[src/rtl/snax_csr_tracking_translator_if.sv]
// SNAX accelerator port <-> simplified CSR req/rsp port bundle.
// Signal names keep the translator's historical port names so existing
// hookups can be mapped one-to-one. The package carries the default SNAX
// request/response structs and the CSR instruction match patterns.

package snax_csr_tracking_translator_pkg;

  typedef struct packed {
    logic [4:0]  id;
    logic [31:0] data_op;
    logic [31:0] data_arga;
    logic [31:0] data_argb;
  } acc_req_t;

  typedef struct packed {
    logic [4:0]  id;
    logic [31:0] data;
    logic        error;
  } acc_rsp_t;

  // Read-type CSR instructions (rd receives the old value, no plain write)
  localparam logic [31:0] CSRRS  = 32'b?????????????????010?????1110011;
  localparam logic [31:0] CSRRC  = 32'b?????????????????011?????1110011;
  localparam logic [31:0] CSRRSI = 32'b?????????????????110?????1110011;
  localparam logic [31:0] CSRRCI = 32'b?????????????????111?????1110011;

endpackage

interface snax_csr_tracking_translator_if #(
  parameter type         acc_req_t = snax_csr_tracking_translator_pkg::acc_req_t,
  parameter type         acc_rsp_t = snax_csr_tracking_translator_pkg::acc_rsp_t,
  parameter int unsigned DataWidth = 32,
  parameter int unsigned AddrWidth = 32
);
  // SNAX side
  logic                 snax_qvalid_i;
  logic                 snax_qready_o;
  acc_req_t             snax_req_i;
  acc_rsp_t             snax_resp_o;
  logic                 snax_pvalid_o;
  logic                 snax_pready_i;
  // CSR manager side
  logic [DataWidth-1:0] io_csr_req_bits_data_i;
  logic [AddrWidth-1:0] io_csr_req_bits_addr_i;
  logic                 io_csr_req_bits_write_i;
  logic                 io_csr_req_valid_i;
  logic                 io_csr_req_ready_o;
  logic                 io_csr_rsp_ready_i;
  logic                 io_csr_rsp_valid_o;
  logic [DataWidth-1:0] io_csr_rsp_bits_data_o;

  // Translator view
  modport slave (
    input  snax_qvalid_i, snax_req_i, snax_pready_i,
           io_csr_req_ready_o, io_csr_rsp_valid_o, io_csr_rsp_bits_data_o,
    output snax_qready_o, snax_resp_o, snax_pvalid_o,
           io_csr_req_bits_data_i, io_csr_req_bits_addr_i, io_csr_req_bits_write_i,
           io_csr_req_valid_i, io_csr_rsp_ready_i
  );

  // Environment view (Snitch port plus CSR manager)
  modport master (
    output snax_qvalid_i, snax_req_i, snax_pready_i,
           io_csr_req_ready_o, io_csr_rsp_valid_o, io_csr_rsp_bits_data_o,
    input  snax_qready_o, snax_resp_o, snax_pvalid_o,
           io_csr_req_bits_data_i, io_csr_req_bits_addr_i, io_csr_req_bits_write_i,
           io_csr_req_valid_i, io_csr_rsp_ready_i
  );

endinterface

[src/rtl/snax_csr_tracking_translator.sv]
// SNAX CSR request/response translator with in-order tag tracking.
// Requests go straight through combinationally; a small tag FIFO remembers
// {id, err} for every accepted request so each response carries its id.
// Optional feature: define SNAX_CSR_TRANSLATOR_RANGE_CHECK_EN to answer
// out-of-range CSR addresses locally with error = 1 instead of forwarding.

module snax_csr_tracking_translator #(
  parameter type         acc_req_t      = snax_csr_tracking_translator_pkg::acc_req_t,
  parameter type         acc_rsp_t      = snax_csr_tracking_translator_pkg::acc_rsp_t,
  parameter int unsigned DataWidth      = 32,
  parameter int unsigned AddrWidth      = 32,
  parameter int unsigned IdWidth        = 5,
  parameter logic [31:0] CsrAddrOffset  = 32'h3c0,
  parameter int unsigned NumCsr         = 64,
  parameter int unsigned MaxOutstanding = 4
) (
  input logic                           clk_i,
  input logic                           rst_ni,
  snax_csr_tracking_translator_if.slave bus
);

  localparam int unsigned PtrWidth = (MaxOutstanding > 1) ? $clog2(MaxOutstanding) : 1;
  localparam int unsigned CntWidth = $clog2(MaxOutstanding + 1);

  if (MaxOutstanding < 1) begin : g_depth_check
    $error("MaxOutstanding must be at least 1");
  end
  if (NumCsr < 1) begin : g_numcsr_check
    $error("NumCsr must be at least 1");
  end

  typedef struct packed {
    logic [IdWidth-1:0] id;
    logic               err;
  } tag_t;

  acc_req_t            req;
  acc_rsp_t            rsp;
  tag_t                mem [MaxOutstanding];
  tag_t                head;
  logic [PtrWidth-1:0] wptr;
  logic [PtrWidth-1:0] rptr;
  logic [CntWidth-1:0] cnt;
  logic                full;
  logic                empty;
  logic                push;
  logic                pop;
  logic                loc_err;
  logic                is_read;

  assign req = bus.snax_req_i;

  localparam int unsigned ArgWidth = $bits(req.data_argb);

  function automatic logic [PtrWidth-1:0] next_ptr(input logic [PtrWidth-1:0] p);
    return (p == PtrWidth'(MaxOutstanding - 1)) ? '0 : p + PtrWidth'(1);
  endfunction

  // ---------------------------------------------------------------- request
  logic [ArgWidth-1:0] addr_diff;

  assign addr_diff = req.data_argb - ArgWidth'(CsrAddrOffset);

`ifdef SNAX_CSR_TRANSLATOR_RANGE_CHECK_EN
  // One extra bit so CsrAddrOffset + NumCsr cannot wrap around
  typedef logic [ArgWidth:0] ext_t;
  assign loc_err = (ext_t'(req.data_argb) <  ext_t'(CsrAddrOffset)) |
                   (ext_t'(req.data_argb) >= ext_t'(CsrAddrOffset) + ext_t'(NumCsr));
`else
  assign loc_err = 1'b0;
`endif

  // Classify the instruction: set/clear variants only read back
  always_comb begin
    is_read = 1'b0;
    casez (req.data_op)
      snax_csr_tracking_translator_pkg::CSRRS,
      snax_csr_tracking_translator_pkg::CSRRSI,
      snax_csr_tracking_translator_pkg::CSRRC,
      snax_csr_tracking_translator_pkg::CSRRCI: is_read = 1'b1;
      default:                                  is_read = 1'b0;
    endcase
  end

  assign bus.io_csr_req_bits_data_i  = req.data_arga[DataWidth-1:0];
  assign bus.io_csr_req_bits_addr_i  = AddrWidth'(addr_diff);
  assign bus.io_csr_req_bits_write_i = rst_ni & bus.snax_qvalid_i & ~is_read;
  assign bus.io_csr_req_valid_i      = bus.snax_qvalid_i & ~full & ~loc_err;
  // Locally answered requests only need a free tag slot, not the downstream
  assign bus.snax_qready_o           = ~full & (bus.io_csr_req_ready_o | loc_err);

  assign push = bus.snax_qvalid_i & bus.snax_qready_o;

  // --------------------------------------------------------------- response
  assign full  = (cnt == CntWidth'(MaxOutstanding));
  assign empty = (cnt == '0);
  assign head  = mem[rptr];

  assign bus.snax_pvalid_o      = ~empty & (head.err | bus.io_csr_rsp_valid_o);
  assign bus.io_csr_rsp_ready_i = ~empty & ~head.err & bus.snax_pready_i;

  assign pop = bus.snax_pvalid_o & bus.snax_pready_i;

  // Assemble the SNAX response from the head tag and downstream data
  always_comb begin
    rsp       = '0;
    rsp.id    = head.id;
    rsp.error = head.err;
    if (!head.err) begin
      rsp.data[DataWidth-1:0] = bus.io_csr_rsp_bits_data_o;
    end
  end

  assign bus.snax_resp_o = rsp;

  // ---------------------------------------------------------------- storage
  // Tag slots carry no reset; only the pointers define what is valid
  always_ff @(posedge clk_i) begin
    if (push) begin
      mem[wptr] <= '{id: req.id[IdWidth-1:0], err: loc_err};
    end
  end

  // Pointer and occupancy bookkeeping; push and pop together keep cnt
  always_ff @(posedge clk_i or negedge rst_ni) begin
    if (!rst_ni) begin
      wptr <= '0;
      rptr <= '0;
      cnt  <= '0;
    end else begin
      if (push) wptr <= next_ptr(wptr);
      if (pop)  rptr <= next_ptr(rptr);
      case ({push, pop})
        2'b10:   cnt <= cnt + CntWidth'(1);
        2'b01:   cnt <= cnt - CntWidth'(1);
        default: cnt <= cnt;
      endcase
    end
  end

  // A downstream response with nothing outstanding cannot be matched to a request
  assert property (@(posedge clk_i) disable iff (!rst_ni)
                   !(bus.io_csr_rsp_valid_o && empty))
    else $error("csr response valid with no outstanding request");

endmodule

[src/flat_wrapper.sv]
// flat-port wrapper written by rule: the top's interface ports become plain ports
module snax_csr_tracking_translator_flat 
#(
  parameter type         acc_req_t      = snax_csr_tracking_translator_pkg::acc_req_t,
  parameter type         acc_rsp_t      = snax_csr_tracking_translator_pkg::acc_rsp_t,
  parameter int unsigned DataWidth      = 32,
  parameter int unsigned AddrWidth      = 32,
  parameter int unsigned IdWidth        = 5,
  parameter logic [31:0] CsrAddrOffset  = 32'h3c0,
  parameter int unsigned NumCsr         = 64,
  parameter int unsigned MaxOutstanding = 4
)
  (clk_i, rst_ni, bus_snax_qvalid_i, bus_snax_req_i, bus_snax_pready_i, bus_io_csr_req_ready_o, bus_io_csr_rsp_valid_o, bus_io_csr_rsp_bits_data_o, bus_snax_qready_o, bus_snax_resp_o, bus_snax_pvalid_o, bus_io_csr_req_bits_data_i, bus_io_csr_req_bits_addr_i, bus_io_csr_req_bits_write_i, bus_io_csr_req_valid_i, bus_io_csr_rsp_ready_i);
  snax_csr_tracking_translator_if #(.acc_req_t(acc_req_t), .acc_rsp_t(acc_rsp_t), .DataWidth(DataWidth), .AddrWidth(AddrWidth)) bus_i ();
  input logic clk_i;
  input logic rst_ni;
  input wire logic [$bits(bus_i.snax_qvalid_i)-1:0] bus_snax_qvalid_i;
  input wire logic [$bits(bus_i.snax_req_i)-1:0] bus_snax_req_i;
  input wire logic [$bits(bus_i.snax_pready_i)-1:0] bus_snax_pready_i;
  input wire logic [$bits(bus_i.io_csr_req_ready_o)-1:0] bus_io_csr_req_ready_o;
  input wire logic [$bits(bus_i.io_csr_rsp_valid_o)-1:0] bus_io_csr_rsp_valid_o;
  input wire logic [$bits(bus_i.io_csr_rsp_bits_data_o)-1:0] bus_io_csr_rsp_bits_data_o;
  output wire logic [$bits(bus_i.snax_qready_o)-1:0] bus_snax_qready_o;
  output wire logic [$bits(bus_i.snax_resp_o)-1:0] bus_snax_resp_o;
  output wire logic [$bits(bus_i.snax_pvalid_o)-1:0] bus_snax_pvalid_o;
  output wire logic [$bits(bus_i.io_csr_req_bits_data_i)-1:0] bus_io_csr_req_bits_data_i;
  output wire logic [$bits(bus_i.io_csr_req_bits_addr_i)-1:0] bus_io_csr_req_bits_addr_i;
  output wire logic [$bits(bus_i.io_csr_req_bits_write_i)-1:0] bus_io_csr_req_bits_write_i;
  output wire logic [$bits(bus_i.io_csr_req_valid_i)-1:0] bus_io_csr_req_valid_i;
  output wire logic [$bits(bus_i.io_csr_rsp_ready_i)-1:0] bus_io_csr_rsp_ready_i;
  assign bus_i.snax_qvalid_i = bus_snax_qvalid_i;
  assign bus_i.snax_req_i = bus_snax_req_i;
  assign bus_i.snax_pready_i = bus_snax_pready_i;
  assign bus_i.io_csr_req_ready_o = bus_io_csr_req_ready_o;
  assign bus_i.io_csr_rsp_valid_o = bus_io_csr_rsp_valid_o;
  assign bus_i.io_csr_rsp_bits_data_o = bus_io_csr_rsp_bits_data_o;
  assign bus_snax_qready_o = bus_i.snax_qready_o;
  assign bus_snax_resp_o = bus_i.snax_resp_o;
  assign bus_snax_pvalid_o = bus_i.snax_pvalid_o;
  assign bus_io_csr_req_bits_data_i = bus_i.io_csr_req_bits_data_i;
  assign bus_io_csr_req_bits_addr_i = bus_i.io_csr_req_bits_addr_i;
  assign bus_io_csr_req_bits_write_i = bus_i.io_csr_req_bits_write_i;
  assign bus_io_csr_req_valid_i = bus_i.io_csr_req_valid_i;
  assign bus_io_csr_rsp_ready_i = bus_i.io_csr_rsp_ready_i;
  snax_csr_tracking_translator #(.acc_req_t(acc_req_t), .acc_rsp_t(acc_rsp_t), .DataWidth(DataWidth), .AddrWidth(AddrWidth), .IdWidth(IdWidth), .CsrAddrOffset(CsrAddrOffset), .NumCsr(NumCsr), .MaxOutstanding(MaxOutstanding)) u_core (.clk_i(clk_i), .rst_ni(rst_ni), .bus(bus_i));
endmodule
[config.mk]
export PLATFORM = ihp-sg13g2
export DESIGN_NAME = snax_csr_tracking_translator_flat
export DESIGN_NICKNAME = d
export VERILOG_FILES = /design/src/rtl/snax_csr_tracking_translator_if.sv /design/src/rtl/snax_csr_tracking_translator.sv /design/src/flat_wrapper.sv
export SDC_FILE = /design/constraint.sdc
export NUM_CORES = 1
export LEC_CHECK = 0
export ABC_AREA = 1
export BUFFER_PORTS_ARGS = -buffer_cell sg13g2_buf_2
export CAP_MARGIN = 5
export CORE_MARGIN = 35
export CORE_UTILIZATION = 35
export CTS_BUF_LIST = sg13g2_buf_4 sg13g2_buf_8
export CTS_CLUSTER_DIAMETER = 40
export CTS_CLUSTER_SIZE = 4
export DETAILED_ROUTE_END_ITERATION = 8
export MAX_ROUTING_LAYER = Metal4
export PLACE_DENSITY = 0.78
export SLEW_MARGIN = 20
export SYNTH_ARGS = -nofsm -noshare
export SYNTH_HDL_FRONTEND = slang
export SYNTH_SLANG_ARGS = --single-unit
[constraint.sdc]
create_clock -name clk_i -period 4.6 [get_ports clk_i]
set_input_delay 0.92 -clock clk_i [delete_from_list [all_inputs] [get_ports clk_i]]
set_output_delay 0.92 -clock clk_i [all_outputs]
set_load 0.02 [all_outputs]
### Word level (Yosys, flattened, before mapping)

Memory sizes are Yosys's and may differ from the RTL's.
Index checks and enable logic that the tools add are counted.

* $add $sub $neg: 5
* equal/unequal tests: 9
* multiplexer cells: 7
* bitwise gates (word level): 14
* reduce and logical (&&, ||, !) cells: 3

Operator list (number)
* 2-to-1 mux 32 bit: 1
* subtractor 32 x 10 -> 32 bit, second input constant: 1
* equality test 10 bit, second input constant: 2
* equality test 10 x 9 -> 1 bit, second input constant: 2
* AND 1 bit: 9
* equality test 2 bit, second input constant: 3
* one-hot mux 3 bit (2 select lines): 1
* adder 2 x 1 -> 2 bit, second input constant: 2
* 2-to-1 mux 2 bit: 2
* OR reduction 4 bit: 1
* adder 3 x 1 -> 3 bit, second input constant: 1
* equality test 3 bit, second input constant: 1
* zero test 3 bit: 1
* 2-to-1 mux 1 bit: 3
* inverter 1 bit: 3
* subtractor 3 x 1 -> 3 bit, second input constant: 1
* equality test 2 x 1 -> 1 bit, second input constant: 1
* nonzero test 2 bit: 1
* inverter 1 bit, first input constant: 1
* OR 1 bit, first input constant: 1

* flip-flop bits (word level): 7
* memory bits (writable): 20
* input port bits: 139
* output and inout port bits: 107
* word-level logic and storage cells: 42
* memories: 1

Memories
* u_core.mem: words 4, width 5, rd ports 1, clocked after memory_dff 0, write ports 1, RTL line snax_csr_tracking_translator.sv:39 `tag_t mem [MaxOutstanding];`

### Logic depth before layout (Yosys ltp)

Gate-level depths: netlist of the first run.

* word-level depth: 6
* depth in mapped cells: 10
* depth with buffers taken out: 10

### Least setup slack after synthesis of the first run

No wires, ideal clock.

* kind: input to output
* from: input port bus_snax_req_i[8]
* to: output port bus_io_csr_req_bits_addr_i[27]
* data arrival time: 2.110 ns
* data required time: 3.680 ns
* slack: 1.570 ns
* stages: 9
* cell sequence: nor2b_2 -> nand2_2 -> nand4_1 -> nor3_2 -> nand4_1 -> nor3_2 -> inv_1 -> o21ai_1 -> nand2_1

* cells in the longest elaborated chain, start to end: 1

Ends and longest elaborated chain
* start, declared: RTL line flat_wrapper.sv:18 `input wire logic [$bits(bus_i.snax_req_i)-1:0] bus_snax_req_i;`
* subtractor 32 x 10 -> 32 bit: RTL line snax_csr_tracking_translator.sv:62 `assign addr_diff = req.data_argb - ArgWidth'(CsrAddrOffset);`
* end, declared: RTL line flat_wrapper.sv:27 `output wire logic [$bits(bus_i.io_csr_req_bits_addr_i)-1:0] bus_io_csr_req_bits_addr_i;`

No other way between the ends.

### Final worst setup path of the first run

* from: input port bus_snax_req_i[6]
* to: output port bus_io_csr_req_bits_addr_i[29]

Same word-level chain as after synthesis.

==> results.json, run 1 <==
{
  "status": "finished clean",
  "start_util_pct": 37.19,
  "layout_commonest_cell": "buf_2",
  "power_density_nw_per_um2": 221.9,
  "crit_path_max_incr_delay_ns": 0.28,
  "synth_mux_area_share_pct": 0,
  "dpl.hpwl_um": 7692,
  "max_cap_viol_count": 0,
  "overflow": 0,
  "synthCells": 290,
  "r2r_start": "u_core.cnt[0]$_DFFE_PN0P_",
  "path_max_fanout": 7,
  "ir_drop_v": 0.001705,
  "grt_max_degree": 9,
  "rr_worst_depth": 7,
  "ios": 246,
  "cts_buffer_depth": 2,
  "synth_seq_cells": 27,
  "rsz0062_at_grt": "no",
  "worstMarginPinSlew_ns": 0.2679,
  "cpMaxStageDelayCell": "nand4_1",
  "fin_crit_sh_pct": 73.72,
  "n_antenna_cell": 0,
  "use_metal4_pct": 0.1990,
  "clock_latency_ns": 0.20,
  "cts_buffers": 5,
  "synth.distinct_cells": 24,
  "busiest_layer": "Metal2",
  "r2r_end": "u_core.mem[3][1]$_DFFE_PP_",
  "grtUsagemetal3_pct": 5.466,
  "drt-wirelength-per-cell_um": 26.75,
  "drc": 0,
  "seq_area_frac_synth_pct": 37.70,
  "root_buffer": "buf_4",
  "min_path_type": "flop to flop",
  "place_congestion": 0.6774,
  "path_clk_slew_ns": 0.05,
  "post_cts_resize_count": 0,
  "drive_gt1_share_pct": 28.05,
  "slew_violations": 0,
  "fin_setup_tns_ns": 0,
  "drv_fanout": 0,
  "yosysTopAreaCellShare_pct": 37.70,
  "first_pass_iters": 4,
  "critPathArrivalTime_ns": 2.47,
  "setup_viol": 0,
  "core.rowCount": 25,
  "holdPathEnd": "u_core.mem[0][0]$_DFFE_PP_",
  "grt_use_total_pct": 5.508,
  "clkSinkCount": 27,
  "yosys.area.top_type": "dfrbpq_1",
  "cp_cell_sequence": "buf_2 > nand2_2 > nor2b_2 > nand2_2 > nand4_1 > nor3_2 > nand4_1 > nor3_2 > nand3_1 > nand2_1 > nand2_1 > buf_2",
  "fp.dieArea_um2": 28940,
  "drt_iter0_drc": 120,
  "dr_wl_metal3_um": 3413,
  "synth-xor-area-share_pct": 8.274,
  "mostFrequentLayoutCells": "buf_2, nand2_1, o21ai_1, inv_1, dfrbpq_1",
  "antenna_found_initial": 0,
  "taps": 0,
  "min-delay-start": "u_core.mem[0][0]$_DFFE_PP_",
  "avgSynthCellArea_um2": 12.10,
  "vias_per_cell": 5.357,
  "p_total_mw": 0.8797,
  "slew_headroom_pct": 89.32,
  "drt_wl_total_um": 8773,
  "layout.nets": 468,
  "die_x_um": 170.1,
  "reg2reg_slack_ns": 3.28,
  "synthSimpleGateAreaFrac_pct": 21.51,
  "timing.fmax_mhz": 294.9,
  "hold_viol_final": 0,
  "die_y_um": 170.1,
  "ys_top_cells_by_area": "dfrbpq_1, buf_1, nand2_1",
  "design.core.area_um2": 9435,
  "metal2_length_um": 5226,
  "start_kind": "primary input",
  "grt_pass1_wl_um": 12480,
  "p_leak_nw": 361.1,
  "whs_path_depth": 2,
  "ant_nets": 0,
  "ys_warn_count": 1,
  "worst_clock_skew_ns": 0.002656,
  "path_class": "primary input to output port",
  "io_buffers": 80,
  "fin_crit_ns": 3.391,
  "end_kind": "output port",
  "crit_required_ns": 3.68,
  "cts_tree": "done",
  "area_delta_synth_final_pct": 12.98,
  "num_vias": 1757,
  "synth_comb_area_leader": "simple AND/OR/NAND/NOR gates",
  "metal4_length_um": 133,
  "grt_pass1_vias": 1733,
  "cts_setup_buffers": 0,
  "ctsHtreeMaxLevel": 2,
  "synth_compound_area_share_pct": 12.46,
  "metal2_usage_pct": 10.87,
  "holdBufCountCts": 0,
  "syn_area_um2": 3509
}
## kinds of logic (layout without fill, tap and decap cells)
| kind of cell | after synthesis | in the layout |
|---|---|---|
| AO/OA/AOI/OAI | 47 | 47 |
| XOR/XNOR | 20 | 20 |
| buffers and inverters | 101 | 120 |
| flip-flops | 27 | 27 |
| AND/OR/NAND/NOR | 93 | 93 |
| other | 2 | 21 |
## registers in the layout, summed over array words and instances (netlist names)
name,count
u_core.mem,20
u_core.cnt,3
u_core.rptr,2
u_core.wptr,2
## cell usage after synthesis
library cell   n
or2_1          1
inv_2          1
nand4_1        4
nor4_1         3
nor2_1        11
a22oi_1        6
a21oi_1       12
o21ai_1       29
nand2_2        2
inv_1         26
inv_4          1
buf_1         73
xor2_1         6
nor3_1         1
nor3_2         2
tielo          1
nand3_1        3
xnor2_1       14
nor2b_1        4
dfrbpq_1      27
nor2b_2        1
tiehi          1
nand2b_1       4
nand2_1       57
## worst max-delay path, delay by kind of cell
family	cells	cell delay (ns)
simple gates	10	1.38
buf+inv	2	0.17
## how the worst max path moves through the flow
stage | from | end | slack [ns] | cells past startpoint
6_report | bus_snax_req_i[6] | bus_io_csr_req_bits_addr_i[29] | 1.21 | 12
5_1_grt | bus_snax_req_i[6] | bus_io_csr_req_bits_addr_i[27] | 0.97 | 12
4_1_cts | bus_snax_req_i[6] | bus_io_csr_req_bits_addr_i[31] | 1.17 | 12
3_5_place_dp | bus_snax_req_i[6] | bus_io_csr_req_bits_addr_i[31] | 1.18 | 12
3_3_place_gp | bus_snax_req_i[8] | bus_io_csr_req_bits_addr_i[29] | 1.22 | 11
2_1_floorplan | bus_snax_req_i[8] | bus_io_csr_req_bits_addr_i[27] | 1.57 | 9
## stage by stage
step | area, um2 | setup WS, ns | hold WS [ns] | utilization [%] | instances
after floorplan | 3647 | 1.570 | 0.2668 | - | 309
after global placement | 3886 | 1.220 | 0.2781 | 41.19 | 322
after detailed placement | 3886 | 1.177 | 0.2812 | 41.19 | 322
after CTS | 3964 | 1.171 | 0.2957 | 42.02 | 328
after global routing | 3964 | 0.9744 | 0.3074 | 42.02 | 328
final | 3964 | 1.209 | 0.2934 | 42.02 | 328
## where the power goes
part / internal (mW) / switching, mW / total (mW)
sequential: 0.468 / 0.0460 / 0.514
combinational: 0.113 / 0.164 / 0.277
clock: 0.0408 / 0.0477 / 0.0888
## layer usage
layer | part of all wire (%) | up-vias
Metal1 | - | 925
Metal2 | 60 | 791
Metal3 | 39 | 41
Metal4 | 1.5 | 0
Metal5 | 0 | -
## cell type report
| class | instances | area, um2 |
|---|---|---|
| tie cells | 21 | 152.4 |
| clock buffers | 5 | 72.58 |
| clock inverters | 1 | 5.443 |
| flip-flops and latches | 27 | 1323 |
| repair buffers | 86 | 769.3 |
| fillers | 598 | 5470 |
| multi-input cells | 160 | 1482 |
| inverters | 28 | 159.7 |
Power figures use the tool's default switching activity.
==> inputs of run 2 (changes only) <==
- clock period: 4.6 -> 3.14 ns (I/O delays scaled with it)
==> results.json, run 2 (synthesized netlist as in run 1, its figures left out) <==
{
  "cp_cell_sequence": "buf_2 > nand2_2 > nor2b_2 > nand2_2 > nand4_1 > nor3_2 > nand4_1 > nor3_2 > nand3_1 > nand2_1 > nand2_1 > buf_2",
  "place_congestion": 0.6773,
  "largest_reg_flops": 20,
  "combPwrFrac_pct": 31.6,
  "slew_violations": 0,
  "cp_num_buf_inv": 2,
  "taps": 0,
  "reg.largest.list": "u_core.mem (20), u_core.cnt (3)",
  "die_x_um": 170.1,
  "drt_iter0_drc": 109,
  "crit_path_max_incr_delay_ns": 0.27,
  "drv_fanout": 0,
  "ctsHtreeMaxLevel": 2,
  "clkSinkCount": 27,
  "min_path_type": "flop to flop",
  "start_util_pct": 37.19,
  "fillers": 628,
  "rsz0062_at_grt": "no",
  "setup_viol": 0,
  "grt_pass1_vias": 1810,
  "power_density_nw_per_um2": 324.2,
  "max_cap_viol_count": 0,
  "drt-wirelength-per-cell_um": 26.83,
  "fin_setup_tns_ns": 0,
  "seqPwrFrac_pct": 58.3,
  "crit_required_ns": 2.51,
  "cts_tree": "done",
  "power.internal_mw": 0.9109,
  "post_cts_resize_count": 0,
  "cts_setup_buffers": 0,
  "ir_drop_v": 0.002680,
  "first_pass_iters": 4,
  "fin_crit_sh_pct": 84.16,
  "fin_util_pct": 42.17,
  "fin_crit_ns": 2.643,
  "hold_viol_final": 0,
  "cts_buffers": 5,
  "path_delay_family": "simple AND/OR/NAND/NOR gates",
  "fin_ws_ns": 0.4973,
  "drc": 0,
  "path_max_fanout": 7,
  "ios": 246,
  "drt_wl_total_um": 8854,
  "clock_latency_ns": 0.19,
  "n_antenna_cell": 0,
  "die_y_um": 170.1,
  "placed_area_um2": 3901,
  "grt_max_degree": 9,
  "overflow": 0,
  "hold_ws_ns": 0.2930,
  "status": "finished clean",
  "slew_headroom_pct": 89.64,
  "dpl.hpwl_um": 7734,
  "worst_clock_skew_ns": 0.006508,
  "cts_buffer_depth": 2,
  "ant_nets": 0,
  "largest-register": "u_core.mem",
  "worstMarginPinSlew_ns": 0.2599,
  "vias_per_cell": 5.418,
  "fp.dieArea_um2": 28940,
  "fin_area_um2": 3979,
  "core.rowCount": 25,
  "antenna_found_initial": 0,
  "area_delta_synth_final_pct": 13.39,
  "layout.nets": 470,
  "path_class": "primary input to output port",
  "root_buffer": "buf_4",
  "clock_power_share_pct": 10.1,
  "p_leak_nw": 354.2,
  "io_buffers": 80,
  "num_vias": 1788,
  "grt_pass1_wl_um": 12720,
  "start_kind": "primary input",
  "design.core.area_um2": 9435,
  "path_clk_slew_ns": 0.05,
  "netSwitchingPower_mw": 0.3788,
  "holdBufCountCts": 0,
  "pre_cts_slack_ns": 0.4749,
  "p_sw_share_pct": 29.36,
  "drive_gt1_share_pct": 27.88,
  "layout_commonest_cell": "buf_2",
  "critPathArrivalTime_ns": 2.01,
  "end_kind": "output port",
  "cpMaxStageDelayCell": "nor3_2",
  "grt_use_total_pct": 5.564,
  "timing.fmax_mhz": 378.4,
  "mostFrequentLayoutCells": "buf_2, nand2_1, o21ai_1, inv_1, dfrbpq_1"
}
## run 2: per-layer routing
metal / global-route usage (%) / wire length, um / up-vias
Metal1: - / - / 929
Metal2: 10.84 / 5254 / 809
Metal3: 5.636 / 3449 / 50
Metal4: 0.1990 / 150 / 0
Metal5: - / 0 / -
## run 2: power by group through the flow
stage	clock network, mW	registers [mW]	logic, mW
5_1_grt	0.143	0.765	0.460
3_5_place_dp	0	0.759	0.414
3_3_place_gp	0	0.756	0.402
6_report	0.130	0.753	0.408
4_1_cts	0.133	0.754	0.416
2_1_floorplan	0	0.736	0.312
## run 2: tightest hold or removal path: cells and delay by family, from the launching register on
| kind | cells | cell delay [ns] |
|---|---|---|
| compound gates | 1 | 0.04 |
| flops | 1 | 0.18 |
| simple gates | 1 | 0.04 |
## run 2: cell type report
class	instances	area [um2]	share of cell area [%]
Clock buffer	5	72.58	1.824
Clock inverter	1	5.443	0.1368
Inverter	28	159.7	4.013
Multi-Input combinational cell	160	1482	37.25
Sequential cell	27	1323	33.24
Tie cell	21	152.4	3.830
Timing Repair Buffer	88	783.8	19.70
## run 2: path summary, 6_finish.rpt
path                                                   to                        from  depth (start not counted)  slack (ns)
min                            u_core.mem[0][0]$_DFFE_PP_  u_core.mem[0][0]$_DFFE_PP_                          2        0.29
min in group asynchronous       u_core.cnt[2]$_DFFE_PN0P_                      rst_ni                          1        0.68
min reg2reg                    u_core.mem[0][0]$_DFFE_PP_  u_core.mem[0][0]$_DFFE_PP_                          2        0.29
max                        bus_io_csr_req_bits_addr_i[30]           bus_snax_req_i[6]                         12        0.50
max reg2reg                    u_core.mem[3][1]$_DFFE_PP_   u_core.cnt[0]$_DFFE_PN0P_                          7        1.84
max in group asynchronous       u_core.cnt[0]$_DFFE_PN0P_                      rst_ni                          1        2.43
## run 2: through the flow
step,cells,total power [mW]
floorplan,309,1.048
global placement,324,1.158
detailed placement,324,1.174
CTS,330,1.303
global route,330,1.368
finish,330,1.290
==> inputs of run 3 (changes only) <==
- clock period: 3.14 -> 2.5 ns (I/O delays scaled with it)
==> results.json, run 3 (synthesized netlist as in run 1, its figures left out) <==
{
  "status": "finished clean",
  "antenna_found_initial": 0,
  "power.internal_mw": 1.144,
  "post_cts_resize_count": 0,
  "grt_max_degree": 9,
  "start_util_pct": 37.19,
  "largest-register": "u_core.mem",
  "n_antenna_cell": 0,
  "fin_util_pct": 42.17,
  "start_kind": "primary input",
  "slew_headroom_pct": 90.29,
  "die_y_um": 170.1,
  "cp_num_buf_inv": 2,
  "seqPwrFrac_pct": 58.3,
  "cts_buffers": 5,
  "overflow": 0,
  "top_layer": "Metal4",
  "fillers": 622,
  "cpMaxStageDelayCell": "nor3_2",
  "min-delay-start": "u_core.mem[0][1]$_DFFE_PP_",
  "critPathArrivalTime_ns": 1.80,
  "min_path_type": "flop to flop",
  "crit_path_max_incr_delay_ns": 0.24,
  "rr_worst_depth": 7,
  "metal2_length_um": 5330,
  "cp_cell_sequence": "buf_2 > nand2_2 > nor2b_2 > nand2_2 > nand4_1 > nor3_2 > nand4_1 > nor3_2 > nand3_1 > nand2_1 > nand2_1 > buf_2",
  "ir_drop_v": 0.002089,
  "drt_wl_total_um": 8820,
  "max_cap_viol_count": 0,
  "drc": 0,
  "fin_crit_ns": 2.296,
  "netSwitchingPower_mw": 0.4736,
  "p_total_mw": 1.618,
  "end_kind": "output port",
  "ant_nets": 0,
  "drt-wirelength-per-cell_um": 26.73,
  "path_max_fanout": 7,
  "power_density_nw_per_um2": 406.6,
  "vias_per_cell": 5.248,
  "p_sw_share_pct": 29.27,
  "setup_viol": 0,
  "drv_fanout": 0,
  "design.core.area_um2": 9435,
  "r2r_end": "u_core.mem[3][2]$_DFFE_PP_",
  "metal4_length_um": 192,
  "cts_buffer_depth": 2,
  "drive_gt1_share_pct": 27.88,
  "worstSetupStartpoint": "bus_snax_req_i[6]",
  "layout_commonest_cell": "buf_2",
  "layout.nets": 470,
  "fp.dieArea_um2": 28940,
  "num_vias": 1732,
  "largest_reg_flops": 20,
  "ios": 246,
  "slew_violations": 0,
  "combPwrFrac_pct": 31.5,
  "grt_pass1_wl_um": 12660,
  "clkSinkCount": 27,
  "fin_setup_tns_ns": 0,
  "clock_power_share_pct": 10.2,
  "dr_wl_metal3_um": 3297,
  "io_buffers": 80,
  "grt_use_total_pct": 5.588,
  "r2r_start": "u_core.cnt[0]$_DFFE_PN0P_",
  "worst_clock_skew_ns": 0.001480,
  "drt_iter0_drc": 126,
  "path_class": "primary input to output port",
  "area_delta_synth_final_pct": 13.39,
  "grt_pass1_vias": 1757,
  "worstMarginPinSlew_ns": 0.2436,
  "clock_latency_ns": 0.20,
  "ctsHtreeMaxLevel": 2,
  "holdPathEnd": "u_core.mem[0][1]$_DFFE_PP_",
  "root_buffer": "buf_4",
  "placed_area_um2": 3901,
  "rsz0062_at_grt": "no",
  "first_pass_iters": 4,
  "fin_area_um2": 3979,
  "hold_viol_final": 0,
  "dpl.hpwl_um": 7691,
  "place_congestion": 0.6796,
  "p_leak_nw": 354.2,
  "mostFrequentLayoutCells": "buf_2, nand2_1, o21ai_1, inv_1, dfrbpq_1",
  "path_clk_slew_ns": 0.05,
  "core.rowCount": 25,
  "die_x_um": 170.1,
  "timing.fmax_mhz": 435.5,
  "holdBufCountCts": 0,
  "crit_required_ns": 2.00,
  "path_delay_family": "simple AND/OR/NAND/NOR gates",
  "cts_tree": "done",
  "whs_path_depth": 2,
  "taps": 0,
  "fin_crit_sh_pct": 91.86,
  "reg.largest.list": "u_core.mem (20), u_core.cnt (3)",
  "cts_setup_buffers": 0,
  "reg2reg_slack_ns": 1.21
}
[run 3: how the worst max path moves through the flow]
stage | to | slack [ns] | cells past startpoint
final | bus_io_csr_req_bits_addr_i[31] | 0.20 | 12
after CTS | bus_io_csr_req_bits_addr_i[31] | 0.19 | 12
after global placement | bus_io_csr_req_bits_addr_i[30] | 0.21 | 11
after floorplan | bus_io_csr_req_bits_addr_i[27] | 0.31 | 9
after detailed placement | bus_io_csr_req_bits_addr_i[31] | 0.19 | 12
after global routing | bus_io_csr_req_bits_addr_i[27] | 0.06 | 12
[run 3: layer usage]
layer   vias up  GRT usage (%)
Metal5        -              -
Metal4        0         0.1990
Metal3       45          5.623
Metal2      759          10.93
Metal1      928              -
[run 3: power by group through the flow]
stage               clock network (mW)  registers (mW)  logic, mW
finish                           0.165           0.943      0.510
CTS                              0.171           0.944      0.523
detailed placement                   0           0.951      0.520
global placement                     0           0.946      0.508
floorplan                            0           0.924      0.392
global route                     0.189           0.958      0.581
[run 3: final cells by class]
| class | instances | area (um2) | share of cell area, % |
|---|---|---|---|
| clock inverters | 1 | 5.443 | 0.1368 |
| multi-input cells | 160 | 1482 | 37.25 |
| inverters | 28 | 159.7 | 4.013 |
| tie cells | 21 | 152.4 | 3.830 |
| flip-flops and latches | 27 | 1323 | 33.24 |
| clock buffers | 5 | 72.58 | 1.824 |
| repair buffers | 88 | 783.8 | 19.70 |
[run 3: worst reg2reg max path: stages (launching register included)]
cell      delay, ns
dfrbpq_1       0.21
nor2_1         0.10
a21oi_1        0.11
nand2_1        0.14
nor2b_1        0.15
nand2_1        0.20
buf_1          0.17
o21ai_1        0.10
[run 3: stage by stage]
step | hold WS, ns | setup slack [ns] | std cells
2_1_floorplan | 0.2668 | 0.3098 | 309
3_3_place_gp | 0.2784 | 0.2062 | 324
3_5_place_dp | 0.2839 | 0.1931 | 324
4_1_cts | 0.2973 | 0.1877 | 330
5_1_grt | 0.3111 | 0.05987 | 330
6_report | 0.2943 | 0.2036 | 330
